==> config.mk <==
export PLATFORM = asap7
export DESIGN_NAME = data_sync
export DESIGN_NICKNAME = d
export VERILOG_FILES = /design/src/rtl/data_sync_pkg.sv /design/src/rtl/data_sync_pulse_gen.sv /design/src/rtl/data_sync.sv
export SDC_FILE = /design/constraint.sdc
export NUM_CORES = 1
export LEC_CHECK = 0
export BUFFER_PORTS_ARGS = -buffer_cell BUFx2_ASAP7_75t_R
export CAP_MARGIN = 20
export CELL_PAD_IN_SITES_DETAIL_PLACEMENT = 1
export CELL_PAD_IN_SITES_GLOBAL_PLACEMENT = 1
export CORE_AREA = 1 1 6.7 6.9
export CORNER = TC
export CTS_BUF_LIST = BUFx8_ASAP7_75t_R
export CTS_CLUSTER_DIAMETER = 10
export DETAILED_ROUTE_END_ITERATION = 16
export DIE_AREA = 0 0 7.7 7.9
export GPL_ROUTABILITY_DRIVEN = 0
export PLACE_DENSITY = 0.95
export SYNTH_ARGS = -nofsm -noshare
export SYNTH_HDL_FRONTEND = slang
export SYNTH_SLANG_ARGS = --single-unit
export TNS_END_PERCENT = 20
==> constraint.sdc <==
# times in ps, capacitances in fF
create_clock -name CLK -period 393 [get_ports CLK]
set_input_delay 78.6 -clock CLK [delete_from_list [all_inputs] [get_ports CLK]]
set_output_delay 78.6 -clock CLK [all_outputs]
set_load 2 [all_outputs]
==> src/rtl/data_sync_pkg.sv <==
// Shared constants for the data_sync block: legal synchroniser depth and
// the enable-mode encoding used to pick the event condition.
package data_sync_pkg;

    localparam int NUM_STAGES_MIN = 2;
    localparam int NUM_STAGES_MAX = 8;

    typedef enum logic {
        LEVEL  = 1'b0,
        TOGGLE = 1'b1
    } en_mode_e;

    // Level mode fires on a rising edge of the synchronised enable, toggle mode on any edge.
    function automatic logic event_cond(en_mode_e mode, logic cur, logic prev);
        return (mode == TOGGLE) ? (cur ^ prev) : (cur & ~prev);
    endfunction

endpackage

==> src/rtl/data_sync_pulse_gen.sv <==
// Edge detector on the synchronised enable: holds the one-cycle-delayed copy
// and produces the mode-selected event condition.
module pulse_gen
    import data_sync_pkg::*;
#(
    parameter en_mode_e MODE = LEVEL
) (
    input  logic CLK,
    input  logic RST,
    input  logic en_sync,
    output logic evt
);

    logic en_sync_d;

    always_ff @(posedge CLK or negedge RST) begin
        if (!RST) begin
            en_sync_d <= 1'b0;
        end else begin
            en_sync_d <= en_sync;
        end
    end

    assign evt = event_cond(MODE, en_sync, en_sync_d);

endmodule

==> src/rtl/data_sync.sv <==
// Enable-qualified bus synchroniser: the enable crosses through a flop chain,
// and the bus is captured directly when the synchronised enable shows an event.
module data_sync
    import data_sync_pkg::*;
#(
    parameter int BUS_WIDTH   = 8,
    parameter int NUM_STAGES  = 2,
    parameter int TOGGLE_MODE = 0,
    parameter int CNT_WIDTH   = 8
) (
    input  logic                 CLK,
    input  logic                 RST,
    input  logic [BUS_WIDTH-1:0] unsync_bus,
    input  logic                 bus_enable,
    input  logic                 clr_err,
    output logic [BUS_WIDTH-1:0] sync_bus,
    output logic                 enable_pulse,
    output logic [CNT_WIDTH-1:0] evt_cnt,
    output logic                 bus_err
);

    // Handshake: bus_enable qualifies unsync_bus. The source holds the bus stable
    // while enable is asserted; each event captures once, there is no backpressure.

    localparam en_mode_e MODE = (TOGGLE_MODE != 0) ? TOGGLE : LEVEL;

    if (NUM_STAGES < NUM_STAGES_MIN || NUM_STAGES > NUM_STAGES_MAX) begin : g_bad_stages
        $error("data_sync: NUM_STAGES out of range");
    end

    logic [NUM_STAGES-1:0] sync_q;
    logic                  en_sync;
    logic                  evt;
    logic                  chk_pend;

    always_ff @(posedge CLK or negedge RST) begin
        if (!RST) begin
            sync_q <= '0;
        end else begin
            sync_q <= {sync_q[NUM_STAGES-2:0], bus_enable};
        end
    end

    assign en_sync = sync_q[NUM_STAGES-1];

    pulse_gen #(
        .MODE (MODE)
    ) u_pulse_gen (
        .CLK     (CLK),
        .RST     (RST),
        .en_sync (en_sync),
        .evt     (evt)
    );

    // The stability check compares against the current sync_bus, so a capture
    // landing in the same cycle is checked against the pre-capture value.
    always_ff @(posedge CLK or negedge RST) begin
        if (!RST) begin
            sync_bus     <= '0;
            enable_pulse <= 1'b0;
            evt_cnt      <= '0;
            bus_err      <= 1'b0;
            chk_pend     <= 1'b0;
        end else begin
            enable_pulse <= evt;
            chk_pend     <= evt;
            if (evt) begin
                sync_bus <= unsync_bus;
                if (evt_cnt != {CNT_WIDTH{1'b1}}) begin
                    evt_cnt <= evt_cnt + CNT_WIDTH'(1);
                end
            end
            if (chk_pend && (unsync_bus != sync_bus)) begin
                bus_err <= 1'b1;
            end else if (clr_err) begin
                bus_err <= 1'b0;
            end
        end
    end

endmodule

* After elaboration in Yosys (flattened, before gate mapping)
Index checks and enable logic that the tools add are counted.
** Word-level totals
- Register bits :: 21
- Input bits :: 12
- Logic and storage cells :: 16
** Cells by class
- $add $sub $neg :: 1
- Equal/unequal tests :: 2
- Muxes and demuxes :: 2
- Bitwise operators :: 2
- Reduce and logical (&&, ||, !) cells :: 3
** Operators by type and width (count)
- adder 8 x 1 -> 8 bit (second input constant) :: 1
- != test 8 bit :: 1
- != test 8 bit (second input constant) :: 1
- 2-to-1 mux 1 bit :: 2
- AND reduction 2 bit :: 1
- nonzero test 2 bit :: 1
- AND 1 bit :: 1
- logical AND 1 bit :: 1
- NOT 1 bit :: 1

* Longest topological paths before layout
Gate-level depths: netlist (run 1).
- Depth in word-level cells :: 3
- Depth in mapped cells :: 6
- Gate-level depth less buffers :: 4

* Modules after synthesis
A second synthesis (run 1) with hierarchy kept.
** Second synthesis, totals
- Cell total of the unflattened synthesis :: 97
- Area total of the unflattened synthesis :: 14.667 µm²
** Modules (own cells, without submodules)
- data_sync :: times used 1, cells each 94, area an instance 14.099 µm², sequential area each 7.582 µm²
- pulse_gen :: times used 1, cells each 3, area an instance 0.569 µm², sequential area each 0.379 µm²

* Least setup slack after synthesis (run 1)
No wires, ideal clock.
- Path type :: flip-flop to flip-flop
- From :: reg evt_cnt[1]
- To :: reg evt_cnt[6]
- Library setup time :: 7.7 ps
- Data arrival time :: 225.3 ps
- Required time :: 385.3 ps
- Path slack :: 160.1 ps
- Cell stages (with the launch flop) :: 5
- Path buffers :: 0
- Clock period less this slack :: 232.9 ps
- Cells stage by stage :: DFFASRHQNx1 -> OR4x1 -> OR5x1 -> OR3x1 -> AND2x4
** On the way
- Word-level cells in the longest chain between the ends :: 2
** RTL lines
- from (decl) :: line data_sync.sv:18 : output logic [CNT_WIDTH-1:0] evt_cnt,
- from (signal assigned) :: line data_sync.sv:70 : evt_cnt <= evt_cnt + CNT_WIDTH'(1);
- parallel branches: the longest is 2 deep, another holds adder 8 x 1 -> 8 bit
Several ways; the timed one is not identified.
A chain may end at the register's enable or synchronous reset.

* Worst setup path in the final report (run 1)
- From :: reg evt_cnt[0]
- To :: out evt_cnt[0]
No word-level cell between the ends.

==> impl_metrics.csv, run 1 <==
group,metric,value,unit
status,status,"finished clean",
layout,mostFrequentLayoutCell,"BUFx2",
worst_setup_path,cp-startpoint,"evt_cnt[0]$_DFFE_PN0P_",
min_path,worstHoldEndpoint,"sync_q[0]$_DFF_PN0_",
synth,ys_types,21,
min_path,hold_depth,1,
detailed_routing,dr_wl_m4,19,um
min_path,hold_class,"input pin to register",
timing,setup_viol,0,
global_route,grt_pass1_wl,487,um
global_route,grt-ovfl-total,0,
floorplan,die_x,7.70,um
clock_tree,htreeDepth,1,
worst_setup_path,critPathLaunchType,"register",
synth,avgSynthCellArea,0.155,um^2
detailed_routing,drt-total-wl,305,um
power,p_per_area,9860,nW/um^2
detailed_routing,ant_nets,0,
clock_tree,hold_buffers,0,
global_route,grt_pass1_vias,1007,
timing,skew,1.86,ps
synth,synth_seq_cells,21,
clock_tree,cts_sinks,21,
timing,relSlewSlack,71.3,%
timing,tns,0,ps
layout,mostFrequentLayoutCells,"29 x BUFx2, 21 x INVx1, 21 x DFFASRHQNx1, 21 x TIEHIx1, 11 x NOR2x1",
synth,netlist_instances,95,
clock_tree,numCtsBuffers,3,
layout,fillCellCount,243,
min_path,hp-start,"bus_enable",
worst_setup_path,end_kind,"output port",
global_route,grtUsageTotal,6.60,%
clock_tree,post-cts-setup-buffers,0,
job,drv_cap,0,
layout,instances_no_fill,188,
worst_setup_path,cpMaxStageDelayCell,"DFFASRHQNx1",
layout,finalNetCount,159,
clock_tree,cts_resized,0,
detailed_routing,post_drt_wl_per_cell,1.62,um
worst_setup_path,rr_endpoint,"evt_cnt[6]$_DFFE_PN0P_",
worst_setup_path,crit_chain,"INVx1 > BUFx2",
power,irDropWorstVdd,4.57,mV
timing,slew_viol_final,0,
worst_setup_path,worstPathMaxFanout,3,
detailed_routing,drt-m2-wl,91,um
timing,fmax,4.05,GHz
synth,ys_seq_area_share,54.2,%
synth,yosys_warnings,1,
layout,regArea,7.96,um^2
detailed_routing,via_per_inst,5.17,
detailed_routing,routed-wl-m3,172,um
timing,fin_crit,247,ps
worst_setup_path,max_stage_delay,69,ps
clock_tree,cts-root-buf,"BUFx8",
synth,synth_area,14.7,um^2
worst_setup_path,crit_arrival,168,ps
power,p_leak,11.6,nW
layout,antenna_cells,0,
detailed_routing,drtPass1Iterations,2,
timing,hold_viol,0,
detailed_routing,vias,972,
layout,drive_gt1_share,32.2,%
placed_design,hpwl,234,um
timing,period_share,62.8,%
placed_design,port_buffers,29,
timing,tightest_slew,91.9,ps
worst_setup_path,reg2reg_from,"evt_cnt[1]$_DFFE_PN0P_",
floorplan,num_rows,21,
clock_tree,clk_pin_slew_worst_paths,16,ps
detailed_routing,drc,0,
clock_tree,clk_latency,45,ps
clock_tree,ctsLongestPathBuffers,2,
clock_tree,cts_tree,"built",
floorplan,design.core.area,32.1,um^2
floorplan,ios,30,
floorplan,chipHeight,7.90,um
worst_setup_path,regToRegSetupSlack,151,ps
detailed_routing,drt-initial-drc-count,24,
global_route,grt_max_degree,22,
floorplan,start_util,45.7,%
worst_setup_path,worstPathRequired,314,ps
layout,multiInputGateArea,5.55,um^2
timing,rsz0062_at_grt,"false",
worst_setup_path,worstSetupPathType,"register to output port",
floorplan,dieArea,60.8,um^2
worst_setup_path,reg2regPathDepth,4,
layout,syn2layout_area_growth,31.3,%
placed_design,dp.cells,184,
## where the power goes
part           switching, W  internal, W  total (W)
combinational     0.0000290    0.0000326  0.0000615
sequential        0.0000140    0.0000676  0.0000816
clock             0.0000203    0.0000267  0.0000469
total             0.0000633     0.000127   0.000190
## state kept, by name, summed over array words and instances, names as in the netlist
signal	cells
bus_err	1
sync_bus	8
evt_cnt	8
chk_pend	1
sync_q	2
u_pulse_gen.en_sync_d	1
## logic make-up (layout without fill, tap and decap cells)
logic type	after synthesis	in the layout	share of synthesized area, %
DFF	21	21	54.2
AOI/OAI and AO/OA	12	12	8.14
buffers and inverters	23	54	7.65
xor gates and xnor gates	12	12	13.1
other	1	21	0.298
and+or+nand+nor	26	26	16.6
## metrics by stage
step | total power, W | instance area [um^2] | worst slack [ps] | utilization, % | hold slack, ps
after floorplan | 0.000123 | 15.6 | 160 | - | 46.6
after global routing | 0.000197 | 19.3 | 141 | 60.0 | 33.1
after global placement | 0.000142 | 18.7 | 157 | 58.1 | 47.1
final | 0.000190 | 19.3 | 146 | 60.0 | 34.4
after CTS | 0.000191 | 19.3 | 146 | 60.0 | 34.7
after detailed placement | 0.000144 | 18.7 | 152 | 58.1 | 49.1
## worst max-delay path by stage
| stage | to | slack [ps] | cells after the start |
|---|---|---|---|
| 3_5_place_dp | evt_cnt[6]$_DFFE_PN0P_ | 152 | 4 |
| 6_report | evt_cnt[0] | 146 | 2 |
| 2_1_floorplan | evt_cnt[6]$_DFFE_PN0P_ | 160 | 4 |
| 3_3_place_gp | evt_cnt[6]$_DFFE_PN0P_ | 157 | 4 |
| 4_1_cts | evt_cnt[0] | 146 | 2 |
| 5_1_grt | evt_cnt[0] | 141 | 2 |
## synthesized netlist by cell type
cell type | number | area [um^2]
AND2x2 | 1 | 0.0875
AND2x4 | 1 | 0.146
AND3x1 | 2 | 0.175
AND4x1 | 2 | 0.204
AND5x1 | 1 | 0.117
AO21x1 | 8 | 0.700
AOI21x1 | 2 | 0.233
BUFx3 | 1 | 0.0875
BUFx4f | 1 | 0.117
DFFASRHQNx1 | 21 | 7.96
INVx1 | 21 | 0.919
NAND2x1 | 2 | 0.175
NOR2x1 | 11 | 0.962
OAI21x1 | 1 | 0.117
OAI22x1 | 1 | 0.146
OR3x1 | 4 | 0.350
OR4x1 | 1 | 0.102
OR5x1 | 1 | 0.117
TIEHIx1 | 1 | 0.0437
XNOR2x2 | 4 | 0.642
XOR2x2 | 8 | 1.28
## area by class of cell
class | count | area share, %
timing repair buffer | 29 | 11.0
multi-input combinational | 50 | 28.8
sequential | 21 | 41.3
clock inverter | 1 | 0.303
tie | 21 | 4.77
clock buffer | 3 | 2.72
inverter | 21 | 4.77
tap | 42 | 6.35
## critical path: cells and delay by family (launching register included)
family | cells | cell delay, ps
buffers and inverters | 2 | 54
DFF | 1 | 69
## routing by layer
| metal | up-vias | share of wire, % | GRT usage, % |
|---|---|---|---|
| M6 | 0 | 0 | 0 |
| M5 | 0 | 7.2 | 2.89 |
| M3 | 61 | 56 | 15.6 |
| M7 | - | 0 | 0 |
| M1 | 372 | - | - |
| M4 | 23 | 6.2 | 2.53 |
| M2 | 516 | 30 | 11.0 |
Power figures use the tool's default switching activity.
==> inputs of run 2 (changes only) <==
Settings changed: ABC_AREA set to 1, CORE_AREA 1 1 6.7 6.9 to 1 1 7.8 8, DIE_AREA 0 0 7.7 7.9 to 0 0 8.8 9, PLACE_DENSITY 0.95 to 0.87.
Clock period 393 ps to 220 ps, I/O delays scaled along.
==> impl_metrics.csv, run 2 <==
group,metric,value,unit
synth,netlist_top_cells_count,"21 x DFFASRHQNx1, 21 x INVx1, 13 x NOR2x1, 12 x NAND2x1, 9 x AO21x1",
layout,instances_no_fill,231,
detailed_routing,dr.max_layer_used,"M5",
floorplan,start_util,38.8,%
placed_design,dp.cells,223,
layout,fillCellCount,316,
timing,slew_viol_final,0,
placed_design,port_buffers,29,
clock_tree,cts_sinks,21,
timing,fin_crit,222,ps
synth,ys_seq_area_share,45.0,%
timing,fmax,4.51,GHz
timing,setup_viol,1,
timing,rsz0062_at_grt,"true",
timing,period_share,101,%
timing,fin_ws,-1.67,ps
synth,synth_ff_type,"DFFASRHQNx1",
layout,syn2layout_area_growth,34.0,%
synth,async_flop_share,100,%
global_route,grt_pass1_vias,1284,
synth,netlist_instances,121,
power,power_frac_seq,32.6,%
synth,synth_seq_cells,21,
detailed_routing,drt-m2-wl,137,um
clock_tree,numCtsBuffers,3,
synth,synth_compound_area_share,10.4,%
clock_tree,htreeDepth,1,
floorplan,ios,30,
status,violations,"negative setup slack",
worst_setup_path,cp_num_buf_inv,3,
power,power,0.000438,W
layout,antenna_cells,0,
timing,tightest_slew,96.5,ps
layout,finalNetCount,194,
global_route,grtUsageTotal,6.07,%
detailed_routing,post_drt_wl_per_cell,1.54,um
detailed_routing,routed-wl-m3,184,um
worst_setup_path,critPathLaunchType,"register",
synth,synth_comb_area_leader,"simple AND/OR/NAND/NOR gates",
power,clockPowerShare,19.5,%
worst_setup_path,end_kind,"output port",
placed_design,pre_cts_ws,-0.0478,ps
synth,synth_adder_area_share,0,%
layout,drive_gt1_share,37.6,%
power,irDropWorstVdd,2.93,mV
detailed_routing,dr_wl_m4,21,um
worst_setup_path,crit_arrival,178,ps
synth,synth_area,17.7,um^2
clock_tree,clk_pin_slew_worst_paths,16,ps
detailed_routing,via_per_inst,5.22,
worst_setup_path,cpMaxStageDelayCell,"DFFASRHQNx1",
detailed_routing,drt-total-wl,356,um
floorplan,design.core.area,45.6,um^2
synth,synth_area_leaders,"DFFASRHQNx1 45%, XNOR2x2 7.3%, NOR2x1 6.4%",
min_path,hold_class,"input pin to register",
power,p_sw_share,38.2,%
detailed_routing,drt-initial-drc-count,21,
worst_setup_path,max_stage_delay,71,ps
detailed_routing,drtPass1Iterations,2,
power,combPwrFrac,47.9,%
detailed_routing,vias,1206,
synth,ys_types,23,
detailed_routing,drc,0,
clock_tree,cts-root-buf,"BUFx8",
layout,finalCoreUtilization,52.0,%
synth,synth_top_area_share,45.0,%
floorplan,num_rows,25,
floorplan,dieArea,79.2,um^2
clock_tree,ctsLongestPathBuffers,2,
detailed_routing,ant_nets,0,
timing,skew,2.01,ps
timing,relSlewSlack,69.8,%
power,p_sw,0.000168,W
status,status,"complete, but fails checks",
timing,whs,6.52,ps
worst_setup_path,worstPathMaxFanout,3,
synth,avgSynthCellArea,0.146,um^2
job,drv_cap,0,
layout,mostFrequentLayoutCell,"BUFx2",
worst_setup_path,worstPathRequired,176,ps
global_route,grt_pass1_wl,599,um
synth,synth_xor_area_share,10.1,%
global_route,grt_max_degree,22,
power,p_leak,15.7,nW
placed_design,hpwl,278,um
synth,yosysTopAreaCell,"DFFASRHQNx1",
power,p_per_area,18500,nW/um^2
clock_tree,clk_latency,46,ps
layout,reg_top3,"evt_cnt x8, sync_bus x8, sync_q x2",
clock_tree,cts_tree,"built",
layout,mostFrequentLayoutCells,"26 x BUFx2, 21 x DFFASRHQNx1, 21 x TIEHIx1",
worst_setup_path,worstSetupPathType,"register to output port",
worst_setup_path,crit_chain,"BUFx3 > INVx3 > BUFx6f",
synth,yosys_warnings,1,
timing,hold_viol,0,
floorplan,die_x,8.80,um
global_route,grt-ovfl-total,0,
worst_setup_path,cp_top_family,"flip-flops",
synth,synthSimpleGateAreaFrac,26.4,%
floorplan,chipHeight,9,um
power,intPower,0.000271,W
-- run 2: cell count changes after synthesis, moves of 3 or more --
cell     change
XOR2x2       -6
NOR2x2       +3
XNOR2x2      +4
NAND2x1     +10
AND3x1       +6
OR3x1        -4
NAND3x1      +3
OAI21x1      +4
-- run 2: area by class of cell --
cell class | instances | area, um^2 | share of cell area [%]
multi-input cells | 73 | 8.28 | 35.0
flip-flops and latches | 21 | 7.96 | 33.6
repair buffers | 40 | 3.35 | 14.2
well taps | 50 | 1.46 | 6.15
inverters | 22 | 1.14 | 4.80
tie cells | 21 | 0.919 | 3.88
clock buffers | 3 | 0.525 | 2.22
clock inverters | 1 | 0.0583 | 0.246
-- run 2: worst reg2reg max path: cells and delay by family, from the launching register on --
kind / cells / stage delay, ps
AND/OR/NAND/NOR: 5 / 100
AO/OA/AOI/OAI: 1 / 30
flip-flops: 1 / 68
-- run 2: power groups by stage --
| stage | Sequential, W | Combinational, W | Clock, W |
|---|---|---|---|
| after detailed placement | 0.000146 | 0.000177 | 0 |
| after CTS | 0.000143 | 0.000200 | 0.0000863 |
| after floorplan | 0.000150 | 0.000117 | 0 |
| after global routing | 0.000144 | 0.000220 | 0.0000901 |
| final | 0.000143 | 0.000210 | 0.0000855 |
| after global placement | 0.000144 | 0.000174 | 0 |
-- run 2: repair_timing --
| item | CTS | global route |
|---|---|---|
| endpoints found under the hold margin | 1 | 0 |
| gates cloned | 0 | 0 |
| setup endpoints to repair | 5 | 10 |
| resized for setup | 15 | 4 |
| pin swaps | 0 | 1 |
| setup buffers | 1 | 2 |
| hold buffers | 1 | 0 |
-- run 2: metrics by stage --
stage | setup TNS, ps | cell area [um^2]
3_5_place_dp | -0.0478 | 22.3
2_1_floorplan | -1.58 | 18.6
5_1_grt | -20.8 | 23.7
3_3_place_gp | 0 | 22.3
6_report | -1.67 | 23.7
4_1_cts | -3.60 | 23.4
-- run 2: logic make-up (layout without fill, tap and decap cells) --
family	count (synthesis)	after routing
and+or+nand+nor	44	44
buffers and inverters	26	66
DFF	21	21
AOI/OAI and AO/OA	18	18
xor gates and xnor gates	11	11
other	1	21
-- run 2: final timing paths --
kind                                   startpoint                 endpoint  slack, ps  depth (start not counted)
setup reg to reg           evt_cnt[1]$_DFFE_PN0P_   evt_cnt[4]$_DFFE_PN0P_          5                          6
hold reg to reg               sync_q[0]$_DFF_PN0_      sync_q[1]$_DFF_PN0_         47                          1
max in group asynchronous                     RST   evt_cnt[3]$_DFFE_PN0P_        188                          1
setup / recovery           evt_cnt[4]$_DFFE_PN0P_               evt_cnt[4]         -2                          3
hold / removal                            clr_err      bus_err$_DFFE_PN0P_          7                          2
min in group asynchronous                     RST  sync_bus[7]$_DFFE_PN0P_          8                          1
-- run 2: per-layer routing --
layer | vias to the layer above | global-route usage, %
M3 | 54 | 13.0
M1 | 466 | -
M4 | 14 | 1.88
M6 | 0 | 0
M5 | 0 | 2.64
M2 | 672 | 12.1
M7 | - | 0
==> inputs of run 3 (changes only) <==
Settings changed: BUFFER_PORTS_ARGS -buffer_cell BUFx2_ASAP7_75t_R to not set, CORE_AREA 1 1 7.8 8 to 1 1 7.4 7.6, DIE_AREA 0 0 8.8 9 to 0 0 8.4 8.6, DONT_BUFFER_PORTS set to 1.
==> impl_metrics.csv, run 3 (same netlist as run 2, synthesis figures left out) <==
group,metric,value,unit
status,status,"finished clean",
global_route,grt_pass1_wl,558,um
power,combPwrFrac,43.3,%
clock_tree,cts_tree,"built",
worst_setup_path,worstPathMaxFanout,3,
detailed_routing,drt-initial-drc-count,44,
timing,fin_crit,217,ps
layout,drive_gt1_share,26.9,%
global_route,grtUsageTotal,6.18,%
worst_setup_path,cpMaxStageDelayCell,"DFFASRHQNx1",
timing,setup_viol,0,
detailed_routing,ant_nets,0,
placed_design,pre_cts_ws,1.40,ps
worst_setup_path,worstPathRequired,176,ps
layout,reg_top3,"evt_cnt x8, sync_bus x8, sync_q x2",
clock_tree,ctsLongestPathBuffers,2,
clock_tree,htreeDepth,1,
placed_design,port_buffers,0,
global_route,grt_max_degree,22,
timing,rsz0062_at_grt,"true",
timing,period_share,98.6,%
timing,slew_viol_final,0,
floorplan,design.core.area,41.3,um^2
power,intPower,0.000244,W
job,drv_cap,0,
global_route,grtUsagem2,12.1,%
layout,final_area,21.8,um^2
detailed_routing,vias,1133,
worst_setup_path,end_kind,"output port",
layout,finalNetCount,173,
worst_setup_path,max_stage_delay,69,ps
worst_setup_path,critPathLaunchType,"register",
timing,hold_viol,0,
floorplan,chipHeight,8.60,um
timing,relSlewSlack,70.4,%
clock_tree,numCtsBuffers,3,
layout,syn2layout_area_growth,23.5,%
floorplan,start_util,42.8,%
layout,fillCellCount,280,
global_route,grt-ovfl-total,0,
worst_setup_path,worstSetupPathType,"register to output port",
floorplan,num_rows,24,
power,power_frac_seq,35.7,%
layout,instances_no_fill,208,
detailed_routing,via_per_inst,5.45,
power,p_per_area,18300,nW/um^2
power,p_sw,0.000155,W
global_route,use_m4,2.78,%
power,p_leak,13.6,nW
power,power,0.000400,W
layout,antenna_cells,0,
worst_setup_path,crit_cells,3,
worst_setup_path,critPathMostFrequentCell,"BUFx3",
layout,mostFrequentLayoutCells,"21 x DFFASRHQNx1, 21 x TIEHIx1, 19 x INVx1",
worst_setup_path,reg2regPathDepth,6,
placed_design,dp.cells,197,
detailed_routing,drtPass1Iterations,2,
detailed_routing,drt-total-wl,341,um
clock_tree,cts_sinks,21,
worst_setup_path,crit_arrival,173,ps
worst_setup_path,crit_chain,"BUFx3 > INVx3 > BUFx3",
global_route,grt_pass1_vias,1141,
placed_design,hpwl,272,um
clock_tree,cts-root-buf,"BUFx8",
timing,tightest_slew,94.7,ps
worst_setup_path,cp_top_family,"flip-flops",
timing,fmax,4.61,GHz
floorplan,dieArea,72.2,um^2
placed_design,place_area,20.6,um^2
timing,fin_ws,3.07,ps
min_path,hold_depth,2,
global_route,grt_busiest_layer,"M3",
clock_tree,clk_latency,45,ps
global_route,grt_use_m3,13.4,%
power,p_sw_share,38.9,%
power,clockPowerShare,21.0,%
worst_setup_path,cp_num_buf_inv,3,
min_path,hold_class,"input pin to register",
timing,tns,0,ps
detailed_routing,post_drt_wl_per_cell,1.64,um
detailed_routing,drc,0,
power,irDropWorstVdd,3.02,mV
clock_tree,clk_pin_slew_worst_paths,15,ps
floorplan,ios,30,
floorplan,die_x,8.40,um
timing,skew,1.97,ps
-- run 3: final cells by class --
cell class              instances  area (um^2)  area share (%)
clock buffers                   3        0.525            2.40
clock inverters                 1       0.0583           0.267
inverters                      22         1.04            4.74
multi-input cells              73         8.28            37.9
flip-flops and latches         21         7.96            36.4
well taps                      48         1.40            6.41
tie cells                      21        0.919            4.21
repair buffers                 19         1.66            7.61
-- run 3: routing by layer --
metal  wire length, um  share of wire [%]  vias to the layer above
M1                   -                  -                      422
M2                 113                 33                      635
M3                 179                 52                       59
M4                  36                 11                       17
M5                  11                3.2                        0
M6                   0                  0                        0
M7                   0                  0                        -
-- run 3: path summary, 6_finish.rpt --
kind,slack [ps],start,to
max,3,evt_cnt[1]$_DFFE_PN0P_,evt_cnt[1]
min,9,clr_err,bus_err$_DFFE_PN0P_
max reg2reg,6,evt_cnt[2]$_DFFE_PN0P_,evt_cnt[6]$_DFFE_PN0P_
min reg2reg,47,sync_q[0]$_DFF_PN0_,sync_q[1]$_DFF_PN0_
max in group asynchronous,188,RST,evt_cnt[3]$_DFFE_PN0P_
min in group asynchronous,10,RST,sync_bus[7]$_DFFE_PN0P_
-- run 3: what timing repair did --
action	4_1_cts	5_1_grt
setup buffers	1	2
gates resized for setup	2	4
endpoints found under the hold margin	23	0
hold buffers	4	0
pin swaps	0	1
setup endpoints to repair	3	6
-- run 3: power by group through the flow --
stage	Sequential (W)	Clock [W]	Combinational [W]
after CTS	0.000143	0.0000853	0.000165
after detailed placement	0.000145	0	0.000158
after global placement	0.000144	0	0.000155
after global routing	0.000144	0.0000885	0.000182
after floorplan	0.000150	0	0.000117
final	0.000143	0.0000838	0.000173
-- run 3: worst register-to-register path, delay by kind of cell, from the launching register on --
| family | cells | stage delay (ps) |
|---|---|---|
| flops | 1 | 72 |
| simple gates | 3 | 59 |
| compound gates | 2 | 36 |
| buf+inv | 1 | 29 |
-- run 3: stage by stage --
stage / hold WS [ps] / utilization, %
2_1_floorplan: 22.8 / -
3_3_place_gp: 23.3 / 49.9
3_5_place_dp: 23.3 / 49.9
4_1_cts: 8.00 / 52.3
5_1_grt: 8.20 / 52.9
6_report: 9.29 / 52.9
